$ cat src/rtl/serial_tx_arbiter.sv
`default_nettype none
// ============================================================================
//  Module   : serial_tx_arbiter
//  Purpose  : Frame-locked round-robin arbiter sharing one 8N1 transmitter.
//  Revision : 1.0
// ============================================================================
module serial_tx_arbiter #(
    parameter int NumPorts = 4,
    parameter int PortIdxW = $clog2(NumPorts)
) (
    input  logic                  iClock,
    input  logic                  iResetN,
    input  logic [NumPorts-1:0]   iReqValid,
    input  logic [8*NumPorts-1:0] iReqData,
    input  logic [NumPorts-1:0]   iReqLast,
    output logic [NumPorts-1:0]   oReqAck,
    output logic [7:0]            oTxData,
    output logic                  oTxSend,
    input  logic                  iTxReady,
    output logic                  oBusy,
    output logic [PortIdxW-1:0]   oOwner
);

    typedef enum logic [1:0] {
        sIdle  = 2'd0,
        sSend  = 2'd1,
        sGuard = 2'd2
    } state_t;

    state_t                r_state,    w_state;
    logic [PortIdxW-1:0]   r_owner,    w_owner;
    logic [PortIdxW-1:0]   r_ptr,      w_ptr;
    logic                  r_busy,     w_busy;
    logic                  r_lastSeen, w_lastSeen;
    logic [7:0]            r_txData,   w_txData;
    logic                  r_txSend,   w_txSend;
    logic [NumPorts-1:0]   r_ack,      w_ack;

    logic                  w_found;
    logic [PortIdxW-1:0]   w_sel;
    logic [PortIdxW-1:0]   w_cand;
    logic                  w_candOk;

    function automatic logic [PortIdxW-1:0] wrapIdx(input int unsigned v);
        if (v >= int'(NumPorts))
            return PortIdxW'(v - int'(NumPorts));
        return PortIdxW'(v);
    endfunction

    // First valid port at or after the pointer, wrapping around.
    always_comb begin
        w_found = 1'b0;
        w_sel   = '0;
        for (int i = 0; i < NumPorts; i++) begin
            if (!w_found && iReqValid[wrapIdx(int'(r_ptr) + i)]) begin
                w_found = 1'b1;
                w_sel   = wrapIdx(int'(r_ptr) + i);
            end
        end
    end

    // A fresh grant may send in the same cycle it locks.
    assign w_cand   = r_busy ? r_owner : w_sel;
    assign w_candOk = r_busy ? iReqValid[r_owner] : w_found;

    always_comb begin
        w_state    = r_state;
        w_owner    = r_owner;
        w_ptr      = r_ptr;
        w_busy     = r_busy;
        w_lastSeen = r_lastSeen;
        w_txData   = r_txData;
        w_txSend   = 1'b0;
        w_ack      = '0;
        case (r_state)
            sIdle: begin
                if (!r_busy && w_found) begin
                    w_owner = w_sel;
                    w_busy  = 1'b1;
                end
                if (w_candOk && iTxReady) begin
                    w_txData      = iReqData[{w_cand, 3'b000} +: 8];
                    w_txSend      = 1'b1;
                    w_ack[w_cand] = 1'b1;
                    w_lastSeen    = iReqLast[w_cand];
                    w_state       = sSend;
                end
            end
            sSend: begin
                if (r_lastSeen) begin
                    w_busy = 1'b0;
                    w_ptr  = wrapIdx(int'(r_owner) + 1);
                end
                w_state = sGuard;
            end
            sGuard: begin
                // Gives the transmitter a cycle to drop ready before re-sampling it.
                w_state = sIdle;
            end
            default: w_state = sIdle;
        endcase
    end

    always_ff @(posedge iClock or negedge iResetN) begin
        if (!iResetN) begin
            r_state    <= sIdle;
            r_owner    <= '0;
            r_ptr      <= '0;
            r_busy     <= 1'b0;
            r_lastSeen <= 1'b0;
            r_txData   <= '0;
            r_txSend   <= 1'b0;
            r_ack      <= '0;
        end else begin
            r_state    <= w_state;
            r_owner    <= w_owner;
            r_ptr      <= w_ptr;
            r_busy     <= w_busy;
            r_lastSeen <= w_lastSeen;
            r_txData   <= w_txData;
            r_txSend   <= w_txSend;
            r_ack      <= w_ack;
        end
    end

    assign oReqAck = r_ack;
    assign oTxData = r_txData;
    assign oTxSend = r_txSend;
    assign oBusy   = r_busy;
    assign oOwner  = r_owner;

endmodule
`default_nettype wire

$ cat config.mk
export PLATFORM = asap7
export DESIGN_NAME = serial_tx_arbiter
export DESIGN_NICKNAME = d
export VERILOG_FILES = /design/src/rtl/serial_tx_arbiter.sv
export SDC_FILE = /design/constraint.sdc
export NUM_CORES = 1
export LEC_CHECK = 0
export ABC_CLOCK_PERIOD_IN_PS = 274
export BUFFER_PORTS_ARGS = -buffer_cell BUFx3_ASAP7_75t_R
export CAP_MARGIN = 20
export CORE_ASPECT_RATIO = 2
export CORE_MARGIN = 1
export CORE_UTILIZATION = 49
export CORNER = BC
export DETAILED_ROUTE_END_ITERATION = 8
export PLACE_DENSITY = 0.79
export SYNTH_ARGS = -nofsm -noshare
export SYNTH_HDL_FRONTEND = slang
export SYNTH_SLANG_ARGS = --single-unit
$ cat constraint.sdc
# times in ps, capacitances in fF
create_clock -name iClock -period 274 [get_ports iClock]
set_input_delay 41.1 -clock iClock [delete_from_list [all_inputs] [get_ports iClock]]
set_output_delay 41.1 -clock iClock [all_outputs]
set_load 5 [all_outputs]
-- After elaboration in Yosys (flattened, before gate mapping)
Cells that the tools add are included.
- register bits after elaboration: 21
- bits in latches: 0
- memory bits (writable): 0
- bits in read-only memories: 0
- bits of input ports: 43
- output and inout bits: 16
- logic and storage cells: 108
- memories: 0
- add/sub/neg operators: 9
- multiply operators: 0
- divide/modulo/power cells: 0
- magnitude comparators: 12
- eq/ne operators: 4
- shift-type cells: 1
- muxes and demuxes: 58
- bitwise operators: 0
- reductions and logical operators: 16
- operators by type and width (cell ; count):
    2-bit two-way mux ; 20
    32-bit by 6-bit variable part select with 8-bit output ; 1
    1-bit two-way mux ; 27
    2-bit by 3-bit less-than comparator with 1-bit output, second input constant ; 6
    1-bit binary-select mux with 2-bit select ; 6
    3-bit greater-or-equal comparator, second input constant ; 4
    2-bit by 1-bit subtractor with 2-bit output, second input constant ; 5
    4-bit two-way mux ; 2
    2-bit by 1-bit adder with 3-bit output, second input constant ; 2
    2-bit by 2-bit adder with 3-bit output, second input constant ; 2
    1-bit logical AND ; 6
    2-bit inequality test, second input constant ; 3
    2-bit AND reduction ; 3
    1-bit logical NOT ; 4
    2-bit one-hot mux with 2 select lines ; 1
    2-bit by 3-bit greater-or-equal comparator with 1-bit output, second input constant ; 1
    3-bit AND reduction ; 1
    1-bit demux with 2-bit select ; 1
    2-bit by 1-bit == test with 1-bit output, second input constant ; 1
    2-bit by 1-bit greater-or-equal comparator with 1-bit output, second input constant ; 1
    2-bit logical NOT ; 1
    1-bit one-hot mux with 2 select lines ; 1
    2-bit nonzero test ; 1

-- Longest topological paths before layout
Gate-level depths: netlist of the first run.
- depth in word-level cells: 24
- mapped depth: 7
- gate-level depth less buffers: 5

-- Worst setup path before layout of the first run
Ideal clock, no wire load.
- kind: register -> register
- start: register r_busy (netlist: oBusy)
- end: register r_txData[4] (netlist: oTxData[4])
- setup time: 14.9 ps
- arrival: 197.6 ps
- required time: 259.1 ps
- slack: 61.5 ps
- cell stages (with the launch flop): 7
- path buffers: 1
- clock period less this slack: 212.5 ps
- cell sequence: DFFASRHQNx1 > INVx1 > AND2x2 > AOI221x1 > NOR2x1 > BUFx6f > OA222x2
- longest elaborated chain between the ends: 3
- elaborated cells on any way between the ends: 5
- classes of those cells: shift: 1; mux: 2; reduce/logical: 2
- RTL lines (element ; RTL line ; source):
    start, declared ; 33 ; logic r_busy, w_busy;
    start signal, assigned ; 118 ; r_busy <= w_busy;
    parallel branches: the longest is 3 deep, another holds 32-bit by 6-bit variable part select with 8-bit output ; - ;
    end signal, assigned ; 120 ; r_txData <= w_txData;
    end, declared ; 35 ; logic [7:0] r_txData, w_txData;
Parallel ways; which one is timed is not known.
A chain may end at the register's enable or synchronous reset.

-- Worst setup path after layout of the first run
- start: register r_busy (netlist: oBusy)
- end: register r_txData[2] (netlist: oTxData[2])
Same word-level chain as after synthesis.

==> results of run 1 <==
## per-stage QoR
step | util | instance area [um^2]
2_1_floorplan | - | 22.0
3_3_place_gp | 0.671 | 28.3
3_5_place_dp | 0.671 | 28.3
4_1_cts | 0.678 | 28.6
5_1_grt | 0.678 | 28.6
6_report | 0.678 | 28.6
## cell type report
class | count | area (um^2)
Clock buffer | 4 | 0.292
Fill cell | 248 | 13.6
Inverter | 24 | 1.05
Multi-Input combinational cell | 99 | 11.3
Sequential cell | 21 | 7.96
Tap cell | 68 | 1.98
Tie cell | 21 | 0.919
Timing Repair Buffer | 58 | 5.07
## synth_stat cells, drive strengths merged
master     number
NAND2           2
AO21            8
OA31            1
XOR2            1
OR2             2
OA21            3
AOI21           1
OA222           9
INV            24
OR4             4
DFFASRHQN      21
TIEHI           1
AO22           18
OA211           4
NAND3           1
AND2           23
OR3             1
AND3            6
BUF             9
AND4            4
AOI221          2
AO221           2
NOR2            6
AOI22           1
## state kept, by name (all words and copies together), names as in the netlist
name        count
oBusy           1
oOwner          2
oReqAck         4
oTxData         8
oTxSend         1
r_lastSeen      1
r_ptr           2
r_state         2
## worst max path at each step
| stage | start | end | slack, ps |
|---|---|---|---|
| 6_report | oBusy | oTxData[2] | 34 |
| 3_5_place_dp | oBusy | oTxData[0] | 41 |
| 3_3_place_gp | oBusy | oTxData[0] | 47 |
| 4_1_cts | oBusy | oTxData[3] | 38 |
| 2_1_floorplan | oBusy | oTxData[4] | 62 |
| 5_1_grt | oBusy | oTxData[2] | 31 |
## critical path, stage by stage, from the launching register on
cell         delay [ps]
DFFASRHQNx1          62
OA211x2              38
OA211x2              30
AO221x1              49
AO22x1               29
OA222x2              23
## power groups by stage
stage	registers (mW)	clock network, mW	logic [mW]
after floorplan	0.224	0	0.427
after global placement	0.230	0	0.511
after detailed placement	0.230	0	0.516
after CTS	0.226	0.0545	0.517
after global routing	0.230	0.0572	0.536
final	0.226	0.0550	0.516
## routing by layer
metal  track usage  part of all wire  vias up  wire [um]
M4          0.0393              0.14       23         65
M1               -                 -      684          -
M3           0.162              0.48      161        216
M5          0.0297             0.040        0         18
M7               0                 0        -          0
M2           0.155              0.34      930        152
M6               0                 0        0          0
## kinds of logic (layout without fill, tap and decap cells)
| kind of cell | Yosys count | count (layout) | share of synthesized area |
|---|---|---|---|
| AOI/OAI and AO/OA | 49 | 49 | 0.312 |
| xor gates and xnor gates | 1 | 1 | 0.00760 |
| buffers and inverters | 33 | 86 | 0.0863 |
| DFF | 21 | 21 | 0.377 |
| other | 1 | 21 | 0.00207 |
| and+or+nand+nor | 49 | 49 | 0.215 |
==> results.cfg, run 1 <==
[run_status]
outcome = finished, final reports clean

[drt]
detail_route.wl_per_cell_um = 1.54
drc = 0
first_iter_violations = 31
vias = 1798
wl_um = 453
viasPerCell = 6.09
antenna_left = 0
drtPass1Iterations = 2

[synth]
ys_seq_area_frac = 0.377
synth.cell_area_um2 = 21.1
synthCells = 154
syn_area_per_cell_um2 = 0.137
synth_top_area_share = 0.377
yosysTopAreaCell = DFFASRHQNx1
ys_ff_latch = 21
yosys_warnings = 1
ys_types = 29
synthTopCellsByArea = DFFASRHQNx1 38%, AO22x1 11%, AND2x2 9.5%

[global_route]
grt_usage = 0.0789
grt_max_degree = 22
grt-ovfl-total = 0
grt_pass1_wl_um = 764
grt_pass1_vias = 1801

[power_and_ir_drop]
comb_power_share = 0.647
p_seq_frac = 0.284
p_leak_nw = 14.1
p_switching_mw = 0.338
ir_drop_v = 0.00745
power.total_mw = 0.797
power.internal_mw = 0.459
switching_share = 0.425
powerDensity_nw_per_um2 = 27900
p_clk_frac = 0.069

[die]
ios = 59
die_x_um = 6.64
die_h_um = 11.3
core_um2 = 42.1
initial_utilization = 0.501
std_cell_rows = 34
die-area_um2 = 74.9

[timing]
timing.final.max_slew_violations = 0
period_minus_slack_ps = 240
post-route-period-util = 0.875
setup_tns_ps = 0
fmaxAchievable_mhz = 4170
slew_headroom = 0.742
rsz0062_at_grt = false
hold_slack_ps = 4.64
final_hold_viol_count = 0
setup_viol = 0
tightest_slew_ps = 82.5
clock_skew_ps = 3.16
setup_ws_ps = 34.3

[critical_path]
end_kind = flop
worstPathRequired_ps = 306
rr_worst_depth = 5
crit_fanout = 20
worstPathArrival_ps = 272
r2r_slack_ps = 34
crit_type = reg -> reg
r2r_start = oBusy
cp-start-kind = flop
r2r-end = oTxData[2]

[clock_tree]
tritoncts = done
clk_pin_slew_ps = 27
hold_buffers = 0
htreeDepth = 1
clock_latency_ps = 35
cts_sinks = 21
cts_max_path_buffers = 2
ctsRootBufferMaster = BUFx2
cts_resized = 0
cts_made_buffers = 3
postCtsSetupRepairBufs = 0

[layout]
n_antenna_cell = 0
area_growth_pct = 35.3
fin_nets = 271
drive_above_1_share = 0.471
final_common_cell = BUFx3
final_cell_mix = 58 x BUFx3, 24 x INVx1, 23 x AND2x2
final_cells = 295

[hold_path]
hp-class = in -> async

[run]
max-cap-violations = 0

[place]
gp_congestion = 0.526
preCtsSetupSlack_ps = 41.4
place_inst = 291
io_buffer_count = 58
hpwlAfterDp_um = 358
Power figures use the tool's default switching activity.
==> run 2: changes to the inputs <==
--- a/config.mk
+++ b/config.mk
@@ -13,7 +13,7 @@
 export CORE_UTILIZATION = 49
 export CORNER = BC
 export DETAILED_ROUTE_END_ITERATION = 8
-export PLACE_DENSITY = 0.79
+export PLACE_DENSITY = 0.78
 export SYNTH_ARGS = -nofsm -noshare
 export SYNTH_HDL_FRONTEND = slang
 export SYNTH_SLANG_ARGS = --single-unit
==> run 2 against run 1 <==
Net effect:
- register-to-register slack improved by 4 ps
- flip-flop and latch count unchanged
- clock power rose by 39%
- clock-buffer cell count did not move
- critical endpoint unchanged
==> results.cfg, run 2 (synthesis gave the netlist of run 1 again) <==
[drt]
wl_um = 457
wl_m2_um = 141
detail_route.wl_per_cell_um = 1.55
viasPerCell = 5.99
drc = 0
antenna_left = 0
drtPass1Iterations = 2
wl_m4_um = 67
vias = 1768
first_iter_violations = 21
wl_m3_um = 221

[clock_tree]
clock_latency_ps = 35
clk_pin_slew_ps = 27
cts_resized = 0
ctsRootBufferMaster = BUFx2
cts_made_buffers = 3
postCtsSetupRepairBufs = 0
cts_max_path_buffers = 2
cts_sinks = 21
tritoncts = done
htreeDepth = 1
hold_buffers = 0

[critical_path]
cp_slowest_cell = DFFASRHQNx1
crit_type = reg -> reg
worstPathArrival_ps = 269
path_buf_inv = 0
end_kind = flop
cp-start-kind = flop
path_delay_family = compound AO/OA/AOI/OAI gates
crit_chain = OA211x2, OA211x2, AO221x1, AO22x1, OA222x2
path_common_cell = OA211x2
r2r_slack_ps = 38
worstPathRequired_ps = 307
crit_fanout = 20
max_stage_delay_ps = 62

[layout]
final_cell_mix = 58 x BUFx3, 24 x INVx1, 23 x AND2x2
drive_above_1_share = 0.471
fin_nets = 271
n_antenna_cell = 0
final_common_cell = BUFx3
area_growth_pct = 36.0
largest_reg_flops = 8

[place]
io_buffer_count = 58
gp_congestion = 0.527
hpwlAfterDp_um = 365

[run]
max-cap-violations = 0

[run_status]
outcome = finished, final reports clean

[timing]
rsz0062_at_grt = false
setup_viol = 0
hold_slack_ps = 4.40
post-route-period-util = 0.862
period_minus_slack_ps = 236
tightest_slew_ps = 79.1
final_hold_viol_count = 0
fmaxAchievable_mhz = 4230
setup_tns_ps = 0
timing.final.max_slew_violations = 0
clock_skew_ps = 3.20
slew_headroom = 0.753

[die]
die_x_um = 6.64
die-area_um2 = 74.9
initial_utilization = 0.501
die_h_um = 11.3
core_um2 = 42.1
std_cell_rows = 34
ios = 59

[global_route]
grt_use_m2 = 0.156
grt_max_degree = 22
grtUsagem3 = 0.160
top_usage_layer = M3
grt_pass1_vias = 1804
m4_usage = 0.0382
grt_pass1_wl_um = 773
grt-ovfl-total = 0
grt_usage = 0.0798

[power_and_ir_drop]
p_leak_nw = 14.2
powerDensity_nw_per_um2 = 28400
ir_drop_v = 0.00851

[hold_path]
hp-class = in -> async
-- run 2: changes by cell type in the layout (fill, tap and decap cells not counted) --
cell / previous run / this run
BUFx2: 4 / 3
BUFx12: 0 / 1
-- run 2: power breakdown --
part	internal, mW	total, mW	leakage [nW]	switching (mW)
Sequential	0.186	0.226	2.41	0.0408
Clock	0.0397	0.0765	0.359	0.0368
Combinational	0.253	0.514	11.5	0.261
Total	0.479	0.817	14.2	0.338
-- run 2: metal layers --
metal | up-vias | part of all wire
M4 | 24 | 0.15
M1 | 684 | -
M6 | 0 | 0
M7 | - | 0
M2 | 918 | 0.31
M3 | 142 | 0.48
M5 | 0 | 0.059
-- run 2: through the flow --
stage	instances	total power, mW	setup WS [ps]	area (um^2)	util
detailed placement	291	0.746	42.8	28.3	0.671
global route	295	0.847	28.0	28.7	0.682
global placement	291	0.740	47.4	28.3	0.671
CTS	295	0.819	39.0	28.7	0.682
floorplan	174	0.652	61.5	22.0	-
finish	295	0.817	37.8	28.7	0.682
-- run 2: worst paths after layout --
kind | from | endpoint | depth (start not counted)
setup / recovery | oBusy | oTxData[2] | 5
hold / removal | iResetN | oTxData[3] | 1
setup reg to reg | oBusy | oTxData[2] | 5
hold reg to reg | oTxData[2] | oTxData[2] | 2
max in group asynchronous | iResetN | oOwner[0] | 1
min in group iClock | iTxReady | r_state[0] | 3
-- run 2: cell type report --
cell class | instances | area, um^2
Multi-Input combinational cell | 99 | 11.3
Fill cell | 257 | 13.4
Clock buffer | 4 | 0.452
Inverter | 24 | 1.05
Tap cell | 68 | 1.98
Timing Repair Buffer | 58 | 5.07
Tie cell | 21 | 0.919
Sequential cell | 21 | 7.96
==> run 3: changes to the inputs <==
--- a/config.mk
+++ b/config.mk
@@ -14,6 +14,7 @@
 export CORNER = BC
 export DETAILED_ROUTE_END_ITERATION = 8
 export PLACE_DENSITY = 0.78
+export RECOVER_POWER = 25
 export SYNTH_ARGS = -nofsm -noshare
 export SYNTH_HDL_FRONTEND = slang
 export SYNTH_SLANG_ARGS = --single-unit
==> run 3 against run 2 <==
Net effect:
- utilization hardly changed
- sequential share of layout area barely moved
- design area about the same
- fmax unchanged
==> results.cfg, run 3 (synthesis gave the netlist of run 1 again) <==
[run_status]
outcome = finished, final reports clean

[critical_path]
r2r-end = oTxData[2]
crit_fanout = 20
r2r_slack_ps = 38
end_kind = flop
r2r_start = oBusy
worstPathArrival_ps = 269
crit_type = reg -> reg
worstPathRequired_ps = 307
cp-start-kind = flop
rr_worst_depth = 5

[layout]
largest_reg_flops = 8
final_cells = 295
fin_nets = 271
final_cell_mix = 57 x BUFx3, 24 x INVx1, 23 x AND2x2
n_antenna_cell = 0
drive_above_1_share = 0.471
final_common_cell = BUFx3
area_growth_pct = 36.0

[drt]
detail_route.wl_per_cell_um = 1.55
wl_m4_um = 67
drc = 0
first_iter_violations = 21
antenna_left = 0
wl_m2_um = 141
wl_m3_um = 221
wl_um = 457
vias = 1768
viasPerCell = 5.99
drtPass1Iterations = 2

[timing]
fmaxAchievable_mhz = 4230
setup_viol = 0
period_minus_slack_ps = 236
post-route-period-util = 0.862
setup_ws_ps = 37.8
rsz0062_at_grt = false
timing.final.max_slew_violations = 0
final_hold_viol_count = 0
setup_tns_ps = 0
slew_headroom = 0.753
clock_skew_ps = 3.20
tightest_slew_ps = 79.1

[power_and_ir_drop]
p_leak_nw = 14.2
powerDensity_nw_per_um2 = 28500
ir_drop_v = 0.00851

[place]
io_buffer_count = 58
preCtsSetupSlack_ps = 42.8
gp_congestion = 0.527
hpwlAfterDp_um = 365
place_inst = 291

[clock_tree]
ctsRootBufferMaster = BUFx2
cts_sinks = 21
cts_made_buffers = 3
clock_latency_ps = 35
hold_buffers = 0
cts_resized = 0
cts_max_path_buffers = 2
postCtsSetupRepairBufs = 0
tritoncts = done
htreeDepth = 1
clk_pin_slew_ps = 27

[die]
initial_utilization = 0.501
ios = 59
die_x_um = 6.64
std_cell_rows = 34
core_um2 = 42.1
die_h_um = 11.3
die-area_um2 = 74.9

[hold_path]
hp-class = in -> async

[global_route]
grt_pass1_wl_um = 773
grt_pass1_vias = 1804
grt_usage = 0.0798
grt_max_degree = 22
grt-ovfl-total = 0

[run]
max-cap-violations = 0
-- run 3: cell count changes in the layout (fill, tap and decap cells not counted) --
| cell | change |
|---|---|
| BUFx3 | -1 |
| BUFx2 | +1 |
-- run 3: critical path, stage by stage, from the launching register on --
cell and delay, ps:
DFFASRHQNx1 62, OA211x2 38, OA211x2 30, AO221x1 49, AO22x1 29, OA222x2 23
-- run 3: report_power, final --
part / total [mW] / internal (mW) / switching, mW
Combinational: 0.514 / 0.253 / 0.261
Clock: 0.0765 / 0.0397 / 0.0368
Sequential: 0.226 / 0.186 / 0.0408
-- run 3: how the worst max path moves through the flow --
stage | slack (ps) | startpoint | end
2_1_floorplan | 62 | oBusy | oTxData[4]
5_1_grt | 28 | oBusy | oTxData[0]
6_report | 38 | oBusy | oTxData[2]
3_3_place_gp | 47 | oBusy | oTxData[3]
4_1_cts | 39 | oBusy | oTxData[0]
3_5_place_dp | 43 | oBusy | oTxData[0]
-- run 3: metrics by stage --
stage | util | power [mW] | hold slack [ps] | instance area (um^2)
6_report | 0.681 | 0.817 | 10.0 | 28.7
5_1_grt | 0.681 | 0.847 | 11.3 | 28.7
3_5_place_dp | 0.671 | 0.746 | 45.0 | 28.3
3_3_place_gp | 0.671 | 0.740 | 44.8 | 28.3
2_1_floorplan | - | 0.652 | 24.2 | 22.0
4_1_cts | 0.682 | 0.819 | 5.60 | 28.7
-- run 3: routing by layer --
metal,GRT usage,vias to the layer above,part of all wire
M1,-,684,-
M2,0.156,918,0.31
M3,0.160,142,0.48
M4,0.0382,24,0.15
M5,0.0381,0,0.059
M6,0,0,0
M7,0,-,0
-- run 3: final cells by class --
cell class / count / area, um^2
Multi-Input combinational cell: 99 / 11.3
Tap cell: 68 / 1.98
Fill cell: 256 / 13.4
Tie cell: 21 / 0.919
Timing Repair Buffer: 58 / 5.06
Clock buffer: 4 / 0.452
Inverter: 24 / 1.05
Sequential cell: 21 / 7.96
